## src/rtl/ucode_issue_ctrl_pkg.sv

```systemverilog
// Shared definitions for the microcoded-MUL issue path: state encoding,
// pipeline no-op, MUL type codes and the latched operand bundle.
package ucode_issue_ctrl_pkg;

  localparam int unsigned INSTR_W = 32;
  localparam int unsigned REG_W   = 4;
  localparam int unsigned IMM_W   = 16;
  localparam int unsigned DATA_W  = 32;
  localparam int unsigned FLAGS_W = 4;
  localparam int unsigned WD_W    = 16;

  localparam logic [INSTR_W-1:0] UC_NOP_INSTR = {5'b11001, 27'b0};

  typedef enum logic [2:0] {
    ST_IDLE    = 3'd0,
    ST_START   = 3'd1,
    ST_RUN     = 3'd2,
    ST_RESTORE = 3'd3,
    ST_ABORT   = 3'd4
  } issue_state_e;

  typedef enum logic [1:0] {
    MUL_MULI  = 2'd0,
    MUL_MULR  = 2'd1,
    MUL_MULSI = 2'd2,
    MUL_MULSR = 2'd3
  } mul_type_e;

  typedef struct packed {
    logic [REG_W-1:0]   dest_reg;
    logic [REG_W-1:0]   source_reg;
    logic [IMM_W-1:0]   immediate;
    logic [DATA_W-1:0]  read_data_second;
    mul_type_e          mul_type;
    logic [FLAGS_W-1:0] flags;
  } mul_op_t;

endpackage

```

## src/rtl/ucode_issue_ctrl_watchdog.sv

```systemverilog
// Saturating cycle counter for the RUN phase; hit flags the last allowed cycle.
module ucode_watchdog
  import ucode_issue_ctrl_pkg::*;
#(
  parameter logic [WD_W-1:0] TIMEOUT = 16'd1024
) (
  input  logic            clk,
  input  logic            rst,
  input  logic            clear_i,
  input  logic            enable_i,
  output logic [WD_W-1:0] count_o,
  output logic            hit_o
);

  logic [WD_W-1:0] count_q;
  logic [WD_W-1:0] count_d;

  always_comb begin
    count_d = count_q;
    if (clear_i) begin
      count_d = '0;
    end else if (enable_i && (count_q != '1)) begin
      count_d = count_q + WD_W'(1);
    end
  end

  always_ff @(posedge clk) begin
    if (rst) begin
      count_q <= '0;
    end else begin
      count_q <= count_d;
    end
  end

  assign count_o = count_q;
  assign hit_o   = (count_q == (TIMEOUT - WD_W'(1)));

endmodule

```

## src/rtl/ucode_issue_ctrl.sv

```systemverilog
// Hands decoded MULs to the microcode sequencer, stalls fetch while it runs,
// muxes its instructions into the pipe and restores flags afterwards.
module ucode_issue_ctrl
  import ucode_issue_ctrl_pkg::*;
#(
  parameter logic [WD_W-1:0]    TIMEOUT   = 16'd1024,
  parameter logic [INSTR_W-1:0] NOP_INSTR = UC_NOP_INSTR
) (
  input  logic                clk,
  input  logic                rst,
  input  logic [INSTR_W-1:0]  if_instruction,
  input  logic                if_valid,
  input  logic                id_is_mul,
  input  logic [REG_W-1:0]    id_dest_reg,
  input  logic [REG_W-1:0]    id_source_reg,
  input  logic [IMM_W-1:0]    id_immediate,
  input  logic [DATA_W-1:0]   id_read_data_second,
  input  logic [1:0]          id_mul_type,
  input  logic [FLAGS_W-1:0]  ex_flags,
  input  logic [INSTR_W-1:0]  uc_instruction,
  input  logic                uc_mux_ctrl,
  input  logic                uc_mul_release,
  input  logic [FLAGS_W-1:0]  uc_flags_back,
  output logic                start_mul,
  output logic [REG_W-1:0]    dest_reg,
  output logic [REG_W-1:0]    source_reg,
  output logic [IMM_W-1:0]    immediate,
  output logic [DATA_W-1:0]   read_data_second,
  output logic [1:0]          mul_type,
  output logic [FLAGS_W-1:0]  flags_to_uc,
  output logic [INSTR_W-1:0]  issue_instruction,
  output logic                pc_stall,
  output logic                id_flush,
  output logic                flags_restore_valid,
  output logic [FLAGS_W-1:0]  flags_restore,
  output logic                busy,
  output logic                timeout_err
);

  issue_state_e    state_q;
  mul_op_t         op_q;
  mul_op_t         op_d;
  logic            timeout_err_q;
  logic            mul_take;
  logic            run_expired;
  logic [WD_W-1:0] wd_count;
  logic            wd_hit;

  assign mul_take = id_is_mul && if_valid;

  assign op_d = '{dest_reg:         id_dest_reg,
                  source_reg:       id_source_reg,
                  immediate:        id_immediate,
                  read_data_second: id_read_data_second,
                  mul_type:         mul_type_e'(id_mul_type),
                  flags:            ex_flags};

  ucode_watchdog #(.TIMEOUT(TIMEOUT)) u_watchdog (
    .clk      (clk),
    .rst      (rst),
    .clear_i  (state_q != ST_RUN),
    .enable_i (state_q == ST_RUN),
    .count_o  (wd_count),
    .hit_o    (wd_hit)
  );

  // A zero budget still grants the first RUN cycle before aborting.
  assign run_expired = wd_hit || ((TIMEOUT == '0) && (wd_count == '0));

  always_ff @(posedge clk) begin
    if (rst) begin
      state_q       <= ST_IDLE;
      op_q          <= '0;
      timeout_err_q <= 1'b0;
    end else begin
      case (state_q)
        ST_IDLE: begin
          if (mul_take) begin
            op_q    <= op_d;
            state_q <= ST_START;
          end
        end
        ST_START: state_q <= ST_RUN;
        ST_RUN: begin
          if (uc_mul_release) begin
            state_q <= ST_RESTORE;
          end else if (run_expired) begin
            state_q <= ST_ABORT;
          end
        end
        ST_RESTORE: state_q <= ST_IDLE;
        ST_ABORT: begin
          timeout_err_q <= 1'b1;
          state_q       <= ST_IDLE;
        end
        default: state_q <= ST_IDLE;
      endcase
    end
  end

  // Pipe-facing controls decode from state so the flush/stall hit the MUL's own cycle.
  always_comb begin
    start_mul           = 1'b0;
    pc_stall            = 1'b1;
    id_flush            = 1'b0;
    flags_restore_valid = 1'b0;
    flags_restore       = '0;
    issue_instruction   = NOP_INSTR;
    case (state_q)
      ST_IDLE: begin
        pc_stall          = mul_take;
        id_flush          = mul_take;
        issue_instruction = if_valid ? if_instruction : NOP_INSTR;
      end
      ST_START: start_mul = 1'b1;
      ST_RUN:   issue_instruction = uc_mux_ctrl ? uc_instruction : NOP_INSTR;
      ST_RESTORE: begin
        flags_restore_valid = 1'b1;
        flags_restore       = uc_flags_back;
      end
      ST_ABORT: begin
        flags_restore_valid = 1'b1;
        flags_restore       = op_q.flags;
      end
      default: ;
    endcase
  end

  assign dest_reg         = op_q.dest_reg;
  assign source_reg       = op_q.source_reg;
  assign immediate        = op_q.immediate;
  assign read_data_second = op_q.read_data_second;
  assign mul_type         = op_q.mul_type;
  assign flags_to_uc      = op_q.flags;
  assign busy             = (state_q != ST_IDLE);
  assign timeout_err      = timeout_err_q;

endmodule

```

## config.mk

```make
export PLATFORM = asap7
export DESIGN_NAME = ucode_issue_ctrl
export DESIGN_NICKNAME = d
export VERILOG_FILES = /design/src/rtl/ucode_issue_ctrl_pkg.sv /design/src/rtl/ucode_issue_ctrl_watchdog.sv /design/src/rtl/ucode_issue_ctrl.sv
export SDC_FILE = /design/constraint.sdc
export NUM_CORES = 1
export LEC_CHECK = 0
export BUFFER_PORTS_ARGS = -buffer_cell BUFx2_ASAP7_75t_R
export CAP_MARGIN = 20
export CORE_ASPECT_RATIO = 1.1
export CORE_MARGIN = 1
export CORE_UTILIZATION = 25
export CORNER = TC
export CTS_CLUSTER_DIAMETER = 8
export DETAILED_ROUTE_END_ITERATION = 6
export GPL_ROUTABILITY_DRIVEN = 0
export SETUP_SLACK_MARGIN = 10.0
export SLEW_MARGIN = 25
export SYNTH_ARGS = -nofsm -noshare
export SYNTH_HDL_FRONTEND = slang
export SYNTH_SLANG_ARGS = --single-unit
export TNS_END_PERCENT = 1
```

## constraint.sdc

```tcl
# times in ps, capacitances in fF
create_clock -name clk -period 320 [get_ports clk]
set_input_delay 48 -clock clk [delete_from_list [all_inputs] [get_ports clk]]
set_output_delay 48 -clock clk [all_outputs]
set_load 5 [all_outputs]
```

## asap7_excerpts/config.mk

```make
# Excerpt of asap7/config.mk
# A value set with ?= is a default, which the design's own settings replace.
export DONT_USE_CELLS          = *x1p*_ASAP7* *xp*_ASAP7*
export DONT_USE_CELLS          += SDF* ICG*
export PLACE_DENSITY ?= 0.60
export MIN_ROUTING_LAYER       ?= M2
export MIN_CLK_ROUTING_LAYER   ?= M4
export MAX_ROUTING_LAYER       ?= M7
```

## asap7_excerpts/tech.lef

```lef
# Excerpt of asap7/lef/asap7_tech_1x_201209.lef
LAYER M2
  TYPE ROUTING ;
  DIRECTION HORIZONTAL ;
  WIDTH 0.018 ;
  PITCH 0.045 0.036 ;
END M2
LAYER M3
  TYPE ROUTING ;
  DIRECTION VERTICAL ;
  PITCH 0.036 ;
  WIDTH 0.018 ;
END M3
LAYER M4
  TYPE ROUTING ;
  DIRECTION HORIZONTAL ;
  PITCH 0.048 ;
  WIDTH 0.024 ;
END M4
LAYER M5
  TYPE ROUTING ;
  DIRECTION VERTICAL ;
  PITCH 0.048 ;
  WIDTH 0.024 ;
END M5
LAYER M6
  TYPE ROUTING ;
  DIRECTION HORIZONTAL ;
  PITCH 0.064 ;
  WIDTH 0.032 ;
END M6
LAYER M7
  TYPE ROUTING ;
  DIRECTION VERTICAL ;
  PITCH 0.064 ;
  WIDTH 0.032 ;
  TYPE ROUTING ;
  DIRECTION VERTICAL ;
END M7
# Excerpt of asap7/lef/asap7sc7p5t_28_R_1x_220121a.lef
SITE asap7sc7p5t
  CLASS CORE ;
  SIZE 0.054 BY 0.270 ;
END asap7sc7p5t
```

## asap7_excerpts/setRC.tcl

```tcl
# Excerpt of asap7/setRC.tcl
# Resistance in kohm and capacitance in fF, per um of wire. Final timing uses extracted values instead.
set_layer_rc -layer M2 -resistance 4.62311E-02 -capacitance 1.84542E-01
set_layer_rc -layer M3 -resistance 3.63251E-02 -capacitance 1.53955E-01
set_layer_rc -layer M4 -resistance 2.03083E-02 -capacitance 1.89434E-01
set_layer_rc -layer M5 -resistance 1.93005E-02 -capacitance 1.71593E-01
set_layer_rc -layer M6 -resistance 1.18619E-02 -capacitance 1.76146E-01
set_layer_rc -layer M7 -resistance 1.25311E-02 -capacitance 1.47030E-01
set_wire_rc -signal -resistance 3.23151E-02 -capacitance 1.73323E-01
set_wire_rc -clock -resistance 5.13971E-02 -capacitance 1.44549E-01
```

## asap7_excerpts/cells.lib

```liberty
/* Parts of the Liberty data used for synthesis and timing (excerpt, values as in the source). It
   holds, for a selection of cell families, the type with the most instances after synthesis of the
   first run. Some cells of the worst setup path after synthesis of the first run are included.
   Delay tables are given for some arcs of that path, cut to the rows and columns near its slews and
   loads. Of an arc's conditions, only those that set its delay on the path are kept. Units and
   nominal conditions, the same in each file, are given once. Other cells, attributes and tables are
   omitted. */
/* asap7/lib/NLDM/asap7sc7p5t_AO_RVT_TT_nldm_211120.lib.gz */
library (asap7sc7p5t_AO_RVT_TT_nldm_211120) {
  delay_model : table_lookup;
  capacitive_load_unit (1,ff);
  leakage_power_unit : "1pW";
  time_unit : "1ps";
  voltage_unit : "1V";
  nom_temperature : 25;
  nom_voltage : 0.7;
  operating_conditions (PVT_0P7V_25C) {
    process : 1;
    temperature : 25;
    voltage : 0.7;
  }
  lu_table_template (delay_template_7x7_x1) {
    variable_1 : input_net_transition;
    variable_2 : total_output_net_capacitance;
  }
  cell (AO21x1_ASAP7_75t_R) {
    area : 0.08748;
    leakage_power () {
      value : 121.333;
    }
    pin (Y) {
      direction : output;
      function : "(A1 * A2) + (B)";
      max_capacitance : 46.08;
    }
    pin (A1) {
      direction : input;
      capacitance : 0.556025;
    }
    pin (A2) {
      direction : input;
      capacitance : 0.57002;
    }
    pin (B) {
      direction : input;
      capacitance : 0.570737;
    }
  }
  cell (AO32x1_ASAP7_75t_R) {
    area : 0.11664;
    pin (Y) {
      direction : output;
      function : "(A1 * A2 * A3) + (B1 * B2)";
      max_capacitance : 46.08;
      timing () {
        related_pin : "A3";
        timing_sense : positive_unate;
        timing_type : combinational;
        when : "(A1 * A2 * B1 * !B2)";
        cell_fall (delay_template_7x7_x1) {
          index_1 ("20, 40");
          index_2 ("1.44, 2.88, 5.76");
          values ( \
            "37.3671, 43.119, 53.2238", \
            "42.5311, 48.2796, 58.3978" \
          );
        }
      }
    }
    pin (A1) {
      direction : input;
      capacitance : 0.502399;
    }
    pin (A2) {
      direction : input;
      capacitance : 0.416872;
    }
    pin (A3) {
      direction : input;
      capacitance : 0.465327;
    }
    pin (B1) {
      direction : input;
      capacitance : 0.443051;
    }
    pin (B2) {
      direction : input;
      capacitance : 0.401133;
    }
  }
}
/* asap7/lib/NLDM/asap7sc7p5t_INVBUF_RVT_TT_nldm_220122.lib.gz */
library (asap7sc7p5t_INVBUF_RVT_TT_nldm_211120) {
  lu_table_template (delay_template_7x7_x1) {
    variable_1 : input_net_transition;
    variable_2 : total_output_net_capacitance;
  }
  cell (BUFx2_ASAP7_75t_R) {
    area : 0.0729;
    leakage_power () {
      value : 136.426;
    }
    pin (Y) {
      direction : output;
      function : "A";
      max_capacitance : 92.16;
      timing () {
        related_pin : "A";
        timing_sense : positive_unate;
        timing_type : combinational;
        cell_rise (delay_template_7x7_x1) {
          index_1 ("10, 20");
          index_2 ("2.88, 5.76, 11.52");
          values ( \
            "22.2233, 28.3809, 39.8884", \
            "25.515, 31.5351, 43.0399" \
          );
        }
      }
    }
    pin (A) {
      direction : input;
      capacitance : 0.534279;
    }
  }
  cell (INVx1_ASAP7_75t_R) {
    area : 0.04374;
    leakage_power () {
      value : 51.1588;
    }
    pin (Y) {
      direction : output;
      function : "!A";
      max_capacitance : 46.08;
      timing () {
        related_pin : "A";
        timing_sense : negative_unate;
        timing_type : combinational;
        cell_fall (delay_template_7x7_x1) {
          index_1 ("20, 40, 80");
          index_2 ("2.88, 5.76");
          values ( \
            "18.4017, 27.697", \
            "24.5832, 35.049", \
            "33.1966, 47.1425" \
          );
        }
      }
    }
    pin (A) {
      direction : input;
      capacitance : 0.619928;
    }
  }
}
/* asap7/lib/NLDM/asap7sc7p5t_OA_RVT_TT_nldm_211120.lib.gz */
library (asap7sc7p5t_OA_RVT_TT_nldm_211120) {
  cell (OA211x2_ASAP7_75t_R) {
    area : 0.11664;
    leakage_power () {
      value : 158.446;
    }
    pin (Y) {
      direction : output;
      function : "(A1 * B * C) + (A2 * B * C)";
      max_capacitance : 92.16;
    }
    pin (A1) {
      direction : input;
      capacitance : 0.488092;
    }
    pin (A2) {
      direction : input;
      capacitance : 0.516908;
    }
    pin (B) {
      direction : input;
      capacitance : 0.393812;
    }
    pin (C) {
      direction : input;
      capacitance : 0.404454;
    }
  }
}
/* asap7/lib/NLDM/asap7sc7p5t_SEQ_RVT_TT_nldm_220123.lib */
library (asap7sc7p5t_SEQ_RVT_TT_nldm_220123) {
  lu_table_template (delay_template_7x7) {
    variable_1 : input_net_transition;
    variable_2 : total_output_net_capacitance;
  }
  cell (DFFHQNx1_ASAP7_75t_R) {
    area : 0.2916;
    leakage_power () {
      value : 229.737;
    }
    pin (QN) {
      direction : output;
      function : "IQN";
      max_capacitance : 46.08;
      timing () {
        related_pin : "CLK";
        timing_sense : non_unate;
        timing_type : rising_edge;
        cell_rise (delay_template_7x7) {
          index_1 ("5, 10");
          index_2 ("0.72, 1.44");
          values ( \
            "46.8856, 51.7585", \
            "48.6113, 53.4897" \
          );
        }
      }
    }
    pin (CLK) {
      direction : input;
      capacitance : 0.474736;
    }
    pin (D) {
      direction : input;
      capacitance : 0.558822;
    }
    ff (IQN,IQNN) {
      clocked_on : "CLK";
      next_state : "!D";
    }
  }
}
```

# After elaboration in Yosys (flattened, before gate mapping)
# Index checks and enable logic that the tools add are counted.
# op_classes
reduce_logical	8
muxes	12
eq_ne	9
addsub	1
# ops
cell	count
$mux 32	2
$pmux 32 s2	1
$add 16x1->16 const B	1
$eq 16x10->1 const B	1
$ne 16x16->1 const B	1
$mux 3	3
$pmux 3 s3	1
$pmux 4 s2	1
$eq 3x2->1 const B	2
$mux 1	4
$reduce_and 2->1	2
$reduce_or 2->1	2
$eq 3x1->1 const B	1
$eq 3x3->1 const B	1
$logic_not 3->1	1
$ne 3x2->1 const B	1
$ne 3x3->1 const B	1
$reduce_bool 3->1	1
$logic_and 1x1->1	2
$ne 2x2->1 const B	1
# word_totals
regBits	82
input_bits	136

# Longest topological paths before layout
# Gate-level depths: netlist of the first run.
# depth
word_depth	4
mapped_depth	6
mapped_depth_nobuf	4

# By module
# From an unflattened synthesis of the first run, not the netlist that was laid out.
# hier_totals
hier_cells	445
hier_area_um2	55.798
# by_module_without_submodules
mod	cells_per_inst	seq_area_each_um2	area_each_um2	instances
ucode_issue_ctrl	348	19.246	43.769	1
ucode_watchdog	97	4.666	12.028	1

# Worst setup path after synthesis of the first run
# Ideal clock, no wire load.
# synth_path
path_type	register to output
startpoint	register state_q[1]
endpoint	output port issue_instruction[10]
t_required_ps	272.0
stages_incl_launch_ff	7
arrival_ps	251.6
setup_slack_ps	20.4
n_path_buf	3
cell_sequence	DFFHQNx1 BUFx2 INVx1 AND2x2 BUFx2 BUFx2 AO32x1
# synth_between
elab_chain_len	2
# synth_lines
element	line_no	source
from (decl)	ucode_issue_ctrl.sv:40	issue_state_e state_q;
from (signal assigned)	ucode_issue_ctrl.sv:72	state_q <= ST_IDLE;
from (signal assigned)	ucode_issue_ctrl.sv:80	state_q <= ST_START;
from (signal assigned)	ucode_issue_ctrl.sv:83	ST_START: state_q <= ST_RUN;
$eq 3x2->1 or $logic_not 3->1 (tied branches)	ucode_issue_ctrl.sv:109	case (state_q)
$pmux 32 s2 (*)	ucode_issue_ctrl.sv:109	
to (decl)	ucode_issue_ctrl.sv:31	output logic [INSTR_W-1:0] issue_instruction,
# Mark *: on every way between the ends. The rest lies on a longest branch, timed or not.

# Final worst setup path of the first run
# layout_path
startpoint	register state_q[0]
endpoint	output port issue_instruction[13]
# The elaborated chain is that of the path after synthesis.

# Use of the excerpt's cells after synthesis of the first run
# synth_cells_by_type
lib_cell	count	area_um2
INVx1	85	3.718
DFFHQNx1	82	23.911
OA211x2	69	8.048
AO21x1	68	5.949
BUFx2	42	3.062
AO32x1	29	3.383
types not in the excerpt (21)	92	10.804
total	467	58.874

# Slew, load and delay along the worst setup path after synthesis of the first run
# Ideal clock, no wire load.
# synth_path_start
path_type	register to output
launch_clock_arrival_ps	0.0
# synth_arcs
lib_cell	pins	edge_in_out	input_transition_ps	fanout	load_cap_fF	cell_delay_ps
DFFHQNx1	CLK->QN	rise->rise	0.0	1	0.53	43.9
BUFx2	A->Y	rise->rise	16.1	10	6.19	31.2
INVx1	A->Y	rise->fall	30.8	8	4.80	28.3
AND2x2	A->Y	fall->fall	37.1	2	1.07	30.3
BUFx2	A->Y	fall->fall	9.6	10	8.56	33.1
BUFx2	A->Y	fall->fall	32.8	10	4.61	34.2
AO32x1	A3->Y	fall->fall	20.4	1	5.00	50.7
# synth_path_end
arrival_ps	251.6
t_required_ps	272.0
setup_slack_ps	20.4

==> summary.md, run 1 <==
| Metric | Value |
|---|---|
| WHS | `8.88 ps` |
| Setup violators final | `29` |
| P&R area growth vs syn | `42.4%` |
| Storage cell area | `23.9 µm²` |
| Worst Tran Pin Value | `141 ps` |
| Fraction of layout cells with a size suffix above 1 | `roughly 55%` |
| Maximum root-to-sink buffer count | `2` |
| Cell Area, Placed | `78.2 µm²` |
| Area occupied by multi-input gates | `28.2 µm²` |
| M4 Use GR | `about 3.8%` |
| Initial Utilization | `roughly 25%` |
| Final Max Slew Viols | `0` |
| Vias per cell | `6.88` |
| Global Route Usage Sum | `7.55%` |
| Drt drc | `0` |
| TritonCTS clock tree | `built` |
| Peak VDD IR | `0.00262 V` |
| Top_reg_cell synth | `DFFHQNx1` |
| H-tree depth | `3` |
| Worst skew pair latency | `66 ps` |
| Worst Setup Slack, final | `-4.45 ps` |
| Post-DP HPWL | `1.39 mm` |
| Largest net degree at the start of global routing | `57` |
| Max transition margin | `between 50% and 60%` |
| Top cell type's share of synthesized area | `between 40 and 50%` |
| Top Ports | `240` |
| Worst reg2reg path depth | `6` |
| Post-synth ARST share | `0%` |
| CTS Sinks | `82` |
| Final instance area | `83.8 µm²` |
| Failing checks | `setup timing` |
| Status | `finished, violations left` |
| Nets | `approximately 840` |
| Syn. warnings | `1` |
| R2r endpoint | `dest_reg[1]` |
| Core Box Area | `232 µm²` |
| Clock Skew | `4.32 ps` |
| GRT busiest layer | `M2` |
| Top post-synthesis cells by area | `DFFHQNx1, OA211x2, AO21x1` |
| Chip height | `18.1 µm` |
| PwrDens | `~9700 mW/mm²` |
| Via count | `5695` |
| First-pass GRT wire length | `2.86 mm` |
| Synth cell count leaders | `INVx1, DFFHQNx1, OA211x2` |
| RSZ-0062 raised after global routing | `yes` |
| Post-Synthesis Cells | `467` |
| Most numerous cell in the Yosys netlist | `INVx1` |
| Die area | `around 300 µm²` |
| Post-synth top area cell | `DFFHQNx1` |
| Crit path time final | `324 ps` |
| IO Port Bufs | `approximately 240` |
| CP max FO | `8` |
| Max Fclk | `around 3000 MHz` |
| Row count | `59` |
| Die width | `16.6 µm` |
| Antenna Nets Post-Route | `0` |
| Post-synthesis sequential area ratio | `40.6%` |
| Worst EP arrival | `276 ps` |
| M2 Resource Use GR | `16.1%` |
| Worst Hold Path EP | `source_reg[3]` |
| Number of flip-flops in the largest register | `32` |
| Hold-fix buffer count after cts | `0` |
| Clk pin slew, worst setup/hold paths | `29 ps` |
| WL per Instance | `2.35 µm` |
| Cts bufs inserted | `9` |
| Critical Path RT | `272 ps` |
| Maxcap violations | `0` |
| Finished Layout Cells | `828` |
| Hold path startpoint | `id_source_reg[3]` |
| Final Hold Fails | `0` |
| Fin crit share | `101%` |
| WL final | `roughly 1.9 mm` |
| Reg-to-Reg Start | `state_q[0]` |
| P_leak | `79.7 nW` |
| Syn_area_per_cell | `0.126 µm²` |
| Root buffer cell | `BUFx4` |
| WS Path Type | `register to output port` |
| Min-delay worst type | `primary input to register` |
| Syn_nets | `603` |
| Fillers | `approximately 1100` |
| Crit path launch type | `register` |
| GR Overflow Total | `0` |
| Inserted Diodes | `0` |
| Hold depth | `2` |
| GR Util M3 | `between 10% and 20%` |
| Fin util | `36.1%` |
| FF-to-FF setup slack | `28 ps` |
| Synthesized flop and latch total | `82` |
| Crit end category | `output port` |
| Dpl cells | `798` |
| Mapped Area | `58.9 µm²` |
| Synth cell types | `27` |
| TritonRoute pass-1 iters | `4` |
| Iter 0 DRT Violations | `149` |
| Vias in the first global route | `5289` |
-- logic make-up (layout without fill, tap and decap cells) --
family	after synthesis	in the layout	synth area share [%]
buffers and inverters	130	373	12.2
flip-flops	82	82	40.6
AO/OA/AOI/OAI	191	191	36.5
AND/OR/NAND/NOR	64	64	10.7
-- stage by stage --
| stage | power [W] | setup slack [ps] | setup TNS (ps) |
|---|---|---|---|
| CTS | 0.000815 | -3.94 | -88.3 |
| finish | 0.000810 | -4.45 | -83.9 |
| global route | 0.000833 | -15.2 | -406 |
| floorplan | 0.000491 | 20.4 | 0 |
| detailed placement | 0.000561 | 24.8 | 0 |
| global placement | 0.000562 | 29.4 | 0 |
-- area by class of cell --
cell class / count / area share [%]
multi-input combinational: 255 / 33.7
sequential: 82 / 28.5
timing repair buffer: 272 / 26.5
inverter: 85 / 4.50
tap: 118 / 4.10
clock buffer: 13 / 2.37
clock inverter: 3 / 0.348
-- power by group --
part / switching, W / internal [W] / leakage, nW
Clock: 0.000118 / 0.000127 / 3.07
Sequential: 0.00000520 / 0.000326 / 18.3
Combinational: 0.000125 / 0.000109 / 58.3
Total: 0.000248 / 0.000562 / 79.7
-- routing by layer --
metal	routed length [µm]	vias to the layer above
M7	0	-
M6	0	0
M5	194	2
M4	221	191
M3	837	469
M2	694	2883
M1	-	2150
-- what timing repair did --
item,4_1_cts,5_1_grt
pin swaps,29,2
gates cloned,6,0
setup buffers,7,1
endpoints found under the setup margin,38,39
resized for setup,67,14
-- how the worst max path moves through the flow --
| stage | startpoint | to | slack [ps] |
|---|---|---|---|
| after floorplan | state_q[1] | issue_instruction[10] | 20 |
| after global placement | state_q[0] | source_reg[0] | 29 |
| after detailed placement | state_q[0] | source_reg[0] | 25 |
| after CTS | state_q[0] | issue_instruction[21] | -4 |
| after global routing | state_q[0] | issue_instruction[13] | -15 |
| final | state_q[0] | issue_instruction[13] | -4 |
-- cell usage in the layout (no fill, tap or decap), drive strengths merged --
cell type | Yosys | layout
NAND2 | 9 | 9
AOI21 | 4 | 4
AND3 | 14 | 14
OA31 | 1 | 1
AND4 | 1 | 1
OR5 | 4 | 4
NOR2 | 5 | 5
OA22 | 3 | 3
AO21 | 68 | 68
NOR3 | 5 | 5
AOI211 | 1 | 1
DFFHQN | 82 | 82
AO22 | 4 | 4
AND2 | 3 | 3
OR3 | 8 | 8
AND5 | 4 | 4
OA211 | 69 | 69
OA21 | 4 | 4
OR4 | 6 | 6
AO32 | 29 | 29
OR2 | 5 | 5
INV | 85 | 88
AO31 | 8 | 8
BUF | 45 | 285
-- critical path, stage by stage, from the launching register on --
cell and delay, ps:
DFFHQNx1 57, AND2x2 28, BUFx6f 18, AND2x4 26, BUFx6f 23, AO32x1 29
BUFx3 25
Power figures use the tool's default switching activity.
==> inputs of run 2 (changes only) <==
Settings changed: PLACE_DENSITY set to 0.58.
==> summary.md, run 2 (same netlist as run 1, synthesis figures left out) <==
| Metric | Value |
|---|---|
| R2r endpoint | `u_watchdog.count_o[1]` |
| TritonCTS clock tree | `built` |
| Max transition margin | `61.7%` |
| Maximum root-to-sink buffer count | `2` |
| Reg-to-Reg Start | `u_watchdog.count_o[1]` |
| Failing checks | `setup timing` |
| Core Box Area | `232 µm²` |
| CP cell instances | `AND2x4, AND3x4, BUFx12f, AO32x1, BUFx3` |
| Chip height | `18.1 µm` |
| GR Overflow Total | `0` |
| Worst Path Buf+Inv | `2` |
| M3 routed WL | `approximately 770 µm` |
| RSZ-0062 raised after global routing | `yes` |
| Vias per cell | `6.86` |
| Most frequent cells in the layout | `BUFx2, INVx1, DFFHQNx1` |
| Kind of cell adding the most delay to the critical path | `simple AND/OR/NAND/NOR gates` |
| Max Fclk | `3090 MHz` |
| Drt drc | `0` |
| DR WL M4 | `161 µm` |
| Inserted Diodes | `0` |
| Fillers | `1135` |
| Worst Tran Pin Value | `between 100 and 150 ps` |
| Peak VDD IR | `0.00211 V` |
| Worst Setup EP | `issue_instruction[25]` |
| H-tree depth | `3` |
| Comb power frac | `~29%` |
| Worst skew pair latency | `65 ps` |
| Vias in the first global route | `5161` |
| P&R area growth vs syn | `39.9%` |
| Clk pin slew, worst setup/hold paths | `31 ps` |
| Cell count along the critical path | `5` |
| TritonRoute pass-1 iters | `4` |
| Worst reg2reg path depth | `5` |
| Worst path slowest cell | `DFFHQNx1` |
| Hold-fix buffer count after cts | `0` |
| Crit path launch type | `register` |
| Crit path time final | `~320 ps` |
| Switching share of power | `31.3%` |
| Hold depth | `2` |
| Fin crit share | `101%` |
| Via count | `between 5000 and 6000` |
| Status | `finished, violations left` |
| Area occupied by multi-input gates | `28.3 µm²` |
| Maxcap violations | `0` |
| CP max FO | `16` |
| Sum of routed wire segments on M2 | `around 750 µm` |
| FF-to-FF setup slack | `roughly 25 ps` |
| Root buffer cell | `BUFx4` |
| Power Total | `a little under 0.0008 W` |
| WL per Instance | `2.30 µm` |
| Setup TNS | `-47.4 ps` |
| Nets | `838` |
| Fraction of layout cells with a size suffix above 1 | `54.5%` |
| NetSw | `0.000245 W` |
| Die width | `about 17 µm` |
| PwrDens | `about 9500 mW/mm²` |
| Setup violators final | `18` |
| CTS Sinks | `82` |
| Most common cell after layout, fill and taps aside | `BUFx2` |
| Final Max Slew Viols | `0` |
| First-pass GRT wire length | `2.78 mm` |
| Worst EP arrival | `276 ps` |
| Die area | `301 µm²` |
| Min-delay worst type | `primary input to register` |
| Initial Utilization | `25.3%` |
| Post-DP HPWL | `1.41 mm` |
| Worst Setup Slack, final | `-3.77 ps` |
| Antenna Nets Post-Route | `0` |
| Clk pwr share | `28.5%` |
| Iter 0 DRT Violations | `148` |
| Beginning of the critical path | `state_q[0]` |
| WL final | `1.89 mm` |
| Critical Path RT | `272 ps` |
| Storage cell area | `roughly 24 µm²` |
| Top Ports | `240` |
| Fin util | `35.5%` |
| Cts bufs inserted | `9` |
| Final Hold Fails | `0` |
| Crit end category | `output port` |
| P_leak | `76.0 nW` |
| Number of flip-flops in the largest register | `32` |
| WS Path Type | `register to output port` |
| Int Pwr | `0.000538 W` |
| Clock Skew | `4.34 ps` |
| CP max stage delay | `59 ps` |
| Row count | `59` |
| IO Port Bufs | `239` |
| Largest net degree at the start of global routing | `63` |
| WHS | `a little over 8 ps` |
| Global Route Usage Sum | `under 10%` |
| Reg power frac | `42.3%` |
-- run 2: changes by cell type in the layout (fill, tap and decap cells not counted), moves of 2 or more --
| cell | previous run | this run |
|---|---|---|
| BUFx2 | 202 | 206 |
| BUFx3 | 52 | 57 |
| INVx1 | 82 | 84 |
| NAND2x1 | 7 | 9 |
| BUFx6f | 14 | 3 |
| NAND2x2 | 2 | 0 |
-- run 2: routing by layer --
layer	vias to the layer above	part of all wire [%]	track usage [%]
M7	-	0	0
M6	2	0	0
M5	2	11	4.65
M4	198	8.5	2.42
M3	429	41	12.2
M2	2881	40	17.2
M1	2146	-	-
-- run 2: worst min-delay path by stage --
stage | to | start
2_1_floorplan | u_watchdog.count_o[15] | u_watchdog.count_o[15]
3_3_place_gp | u_watchdog.count_o[15] | u_watchdog.count_o[15]
3_5_place_dp | u_watchdog.count_o[15] | u_watchdog.count_o[15]
4_1_cts | read_data_second[11] | id_read_data_second[11]
5_1_grt | read_data_second[27] | id_read_data_second[27]
6_report | read_data_second[27] | id_read_data_second[27]
-- run 2: stage by stage --
stage | cells | setup WS (ps) | area, µm²
floorplan | 467 | 20.4 | 58.9
global placement | 800 | 27.3 | 78.3
detailed placement | 800 | 22.8 | 78.3
CTS | 825 | -1.95 | 82.3
global route | 825 | -12.8 | 82.4
finish | 825 | -3.77 | 82.4
-- run 2: worst reg2reg max path: stages, from the launching register on --
cell	delay, ps
DFFHQNx1	71
OR5x1	71
OR4x2	55
BUFx3	34
AO21x1	29
OA211x2	34
-- run 2: power by group through the flow --
stage                     Clock, W  Sequential, W  Combinational, W
after CTS                 0.000228       0.000331          0.000230
after detailed placement         0       0.000344          0.000217
after global placement           0       0.000344          0.000218
final                     0.000223       0.000331          0.000229
after global routing      0.000236       0.000332          0.000238
after floorplan                  0       0.000344          0.000147
-- run 2: final cells by class --
type	count	share of cell area (%)
clock buffer	12	2.04
timing repair buffer	268	25.5
tap	118	4.18
multi-input combinational	256	34.3
inverter	85	4.53
clock inverter	4	0.425
sequential	82	29.0
-- run 2: what timing repair did --
| item | 4_1_cts | 5_1_grt |
|---|---|---|
| resized for setup | 50 | 1 |
| endpoints found under the setup margin | 38 | 38 |
| cloned | 3 | 0 |
| setup buffers | 6 | 0 |
| pin swaps | 13 | 15 |
| hold endpoints to repair | 0 | 0 |
==> inputs of run 3 (changes only) <==
Settings changed: PLACE_DENSITY 0.58 to 0.59, SYNTH_HIERARCHICAL set to 1, SYNTH_MINIMUM_KEEP_SIZE set to 0.
==> summary.md, run 3 <==
| Metric | Value |
|---|---|
| Core Box Area | `around 220 µm²` |
| Worst Path Buf+Inv | `2` |
| Via count | `5023` |
| CP cell instances | `BUFx3, AND3x4, AND2x6, AO32x1, BUFx3` |
| Max transition margin | `a little over three fifths` |
| Post-DP HPWL | `1.20 mm` |
| Setup violators final | `1` |
| Dpl cells | `762` |
| Inserted Diodes | `0` |
| Failing checks | `setup timing` |
| First-pass GRT wire length | `2.43 mm` |
| Post-Synthesis Cells | `435` |
| Min-delay worst type | `primary input to register` |
| Top Ports | `240` |
| PwrDens | `9990 mW/mm²` |
| Root buffer cell | `BUFx4` |
| RSZ-0062 raised after global routing | `yes` |
| Cell Area, Placed | `around 74 µm²` |
| CP max FO | `8` |
| P&R area growth vs syn | `44.4%` |
| Fin crit share | `100%` |
| Worst Setup Slack, final | `-0.0408 ps` |
| Kind of cell adding the most delay to the critical path | `simple AND/OR/NAND/NOR gates` |
| Antenna Nets Post-Route | `0` |
| H-tree depth | `3` |
| Chip height | `17.6 µm` |
| Most common cell after layout, fill and taps aside | `BUFx2` |
| Status | `finished, violations left` |
| Vias per cell | `6.35` |
| Finished Layout Cells | `slightly below 800` |
| Number of flip-flops in the largest register | `32` |
| Global Route Usage Sum | `6.68%` |
| Most frequent cells in the layout | `BUFx2, DFFHQNx1, INVx1` |
| Maximum root-to-sink buffer count | `2` |
| Mapped Area | `55.4 µm²` |
| Worst path slowest cell | `DFFHQNx1` |
| Row count | `57` |
| Syn_nets | `571` |
| Most used cell along the critical path | `BUFx3` |
| Peak VDD IR | `0.00228 V` |
| Crit end category | `output port` |
| Nets | `808` |
| WL per Instance | `2.08 µm` |
| Iter 0 DRT Violations | `64` |
| Clk pin slew, worst setup/hold paths | `between 20 and 30 ps` |
| WL final | `1.65 mm` |
| Cts bufs inserted | `9` |
| Worst Tran Pin Value | `between 100 and 150 ps` |
| Crit path launch type | `register` |
| Die area | `285 µm²` |
| Fraction of layout cells with a size suffix above 1 | `between 60% and 70%` |
| Vias in the first global route | `4857` |
| Syn_area_per_cell | `roughly 0.13 µm²` |
| Dpl ws | `about 24 ps` |
| CP max stage delay | `58 ps` |
| WS Path Type | `register to output port` |
| Die width | `approximately 16 µm` |
| Maxcap violations | `0` |
| Final Max Slew Viols | `0` |
| Crit path time final | `roughly 320 ps` |
| Largest net degree at the start of global routing | `63` |
| Worst EP arrival | `272 ps` |
| Drt drc | `0` |
| P_leak | `77.3 nW` |
| TritonCTS clock tree | `built` |
| TritonRoute pass-1 iters | `4` |
| FF-to-FF setup slack | `22 ps` |
| Clock Skew | `approximately 4.1 ps` |
| IO Port Bufs | `239` |
| Critical Path RT | `272 ps` |
| Syn. warnings | `33` |
| Final instance area | `80.0 µm²` |
| Initial Utilization | `25.4%` |
| Final Hold Fails | `0` |
| Max Fclk | `3120 MHz` |
| Worst skew pair latency | `66 ps` |
| Power Total | `approximately 0.00080 W` |
| CTS Sinks | `82` |
| GR Overflow Total | `0` |
[run 3: worst paths after layout]
path / cells after the start / endpoint / startpoint
max: 5 / issue_instruction[8] / state_q[2]
min reg2reg: 1 / u_watchdog/count_o[15] / u_watchdog/count_o[15]
min: 3 / state_q[2] / uc_mul_release
max reg2reg: 7 / u_watchdog/count_o[6] / state_q[1]
[run 3: metrics by stage]
step	setup TNS, ps	util [%]	hold slack (ps)
final	-0.0408	36.7	7.60
after CTS	-56.3	36.3	4.50
after global placement	0	34.2	59.7
after floorplan	0	-	56.1
after detailed placement	0	34.2	59.7
after global routing	-216	36.7	2.97
[run 3: tightest hold or removal path, delay by kind of cell]
kind	cells	cell delay (ps)
buffers and inverters	2	23
AND/OR/NAND/NOR	1	19
[run 3: layout make-up]
type                    count  area, µm²
clock buffers              11       1.79
multi-input cells         244       26.4
inverters                  80       3.56
well taps                 114       3.32
clock inverters             5      0.481
fillers                  1090        138
flip-flops and latches     82       23.9
repair buffers            255       20.5
[run 3: metal layers]
metal / share of wire [%] / wire length (µm) / track usage (%)
M3: 40 / 656 / 11.3
M4: 9.7 / 160 / 2.87
M6: 0 / 0 / 0
M2: 39 / 648 / 15.0
M5: 11 / 180 / 4.05
M7: 0 / 0 / 0
[run 3: repair_timing]
action                     in CTS  in global routing
setup endpoints to repair      35                 39
setup buffers                   5                  4
hold buffers                    0                  0
resized for setup              60                 14
pin swaps                      19                 23
gates cloned                    3                  1
[run 3: report_power, final]
group	total, W	switching [W]	leakage (nW)	internal [W]
combinational	0.000225	0.000114	55.8	0.000111
sequential	0.000331	0.00000538	18.4	0.000326
clock	0.000242	0.000120	3.10	0.000122
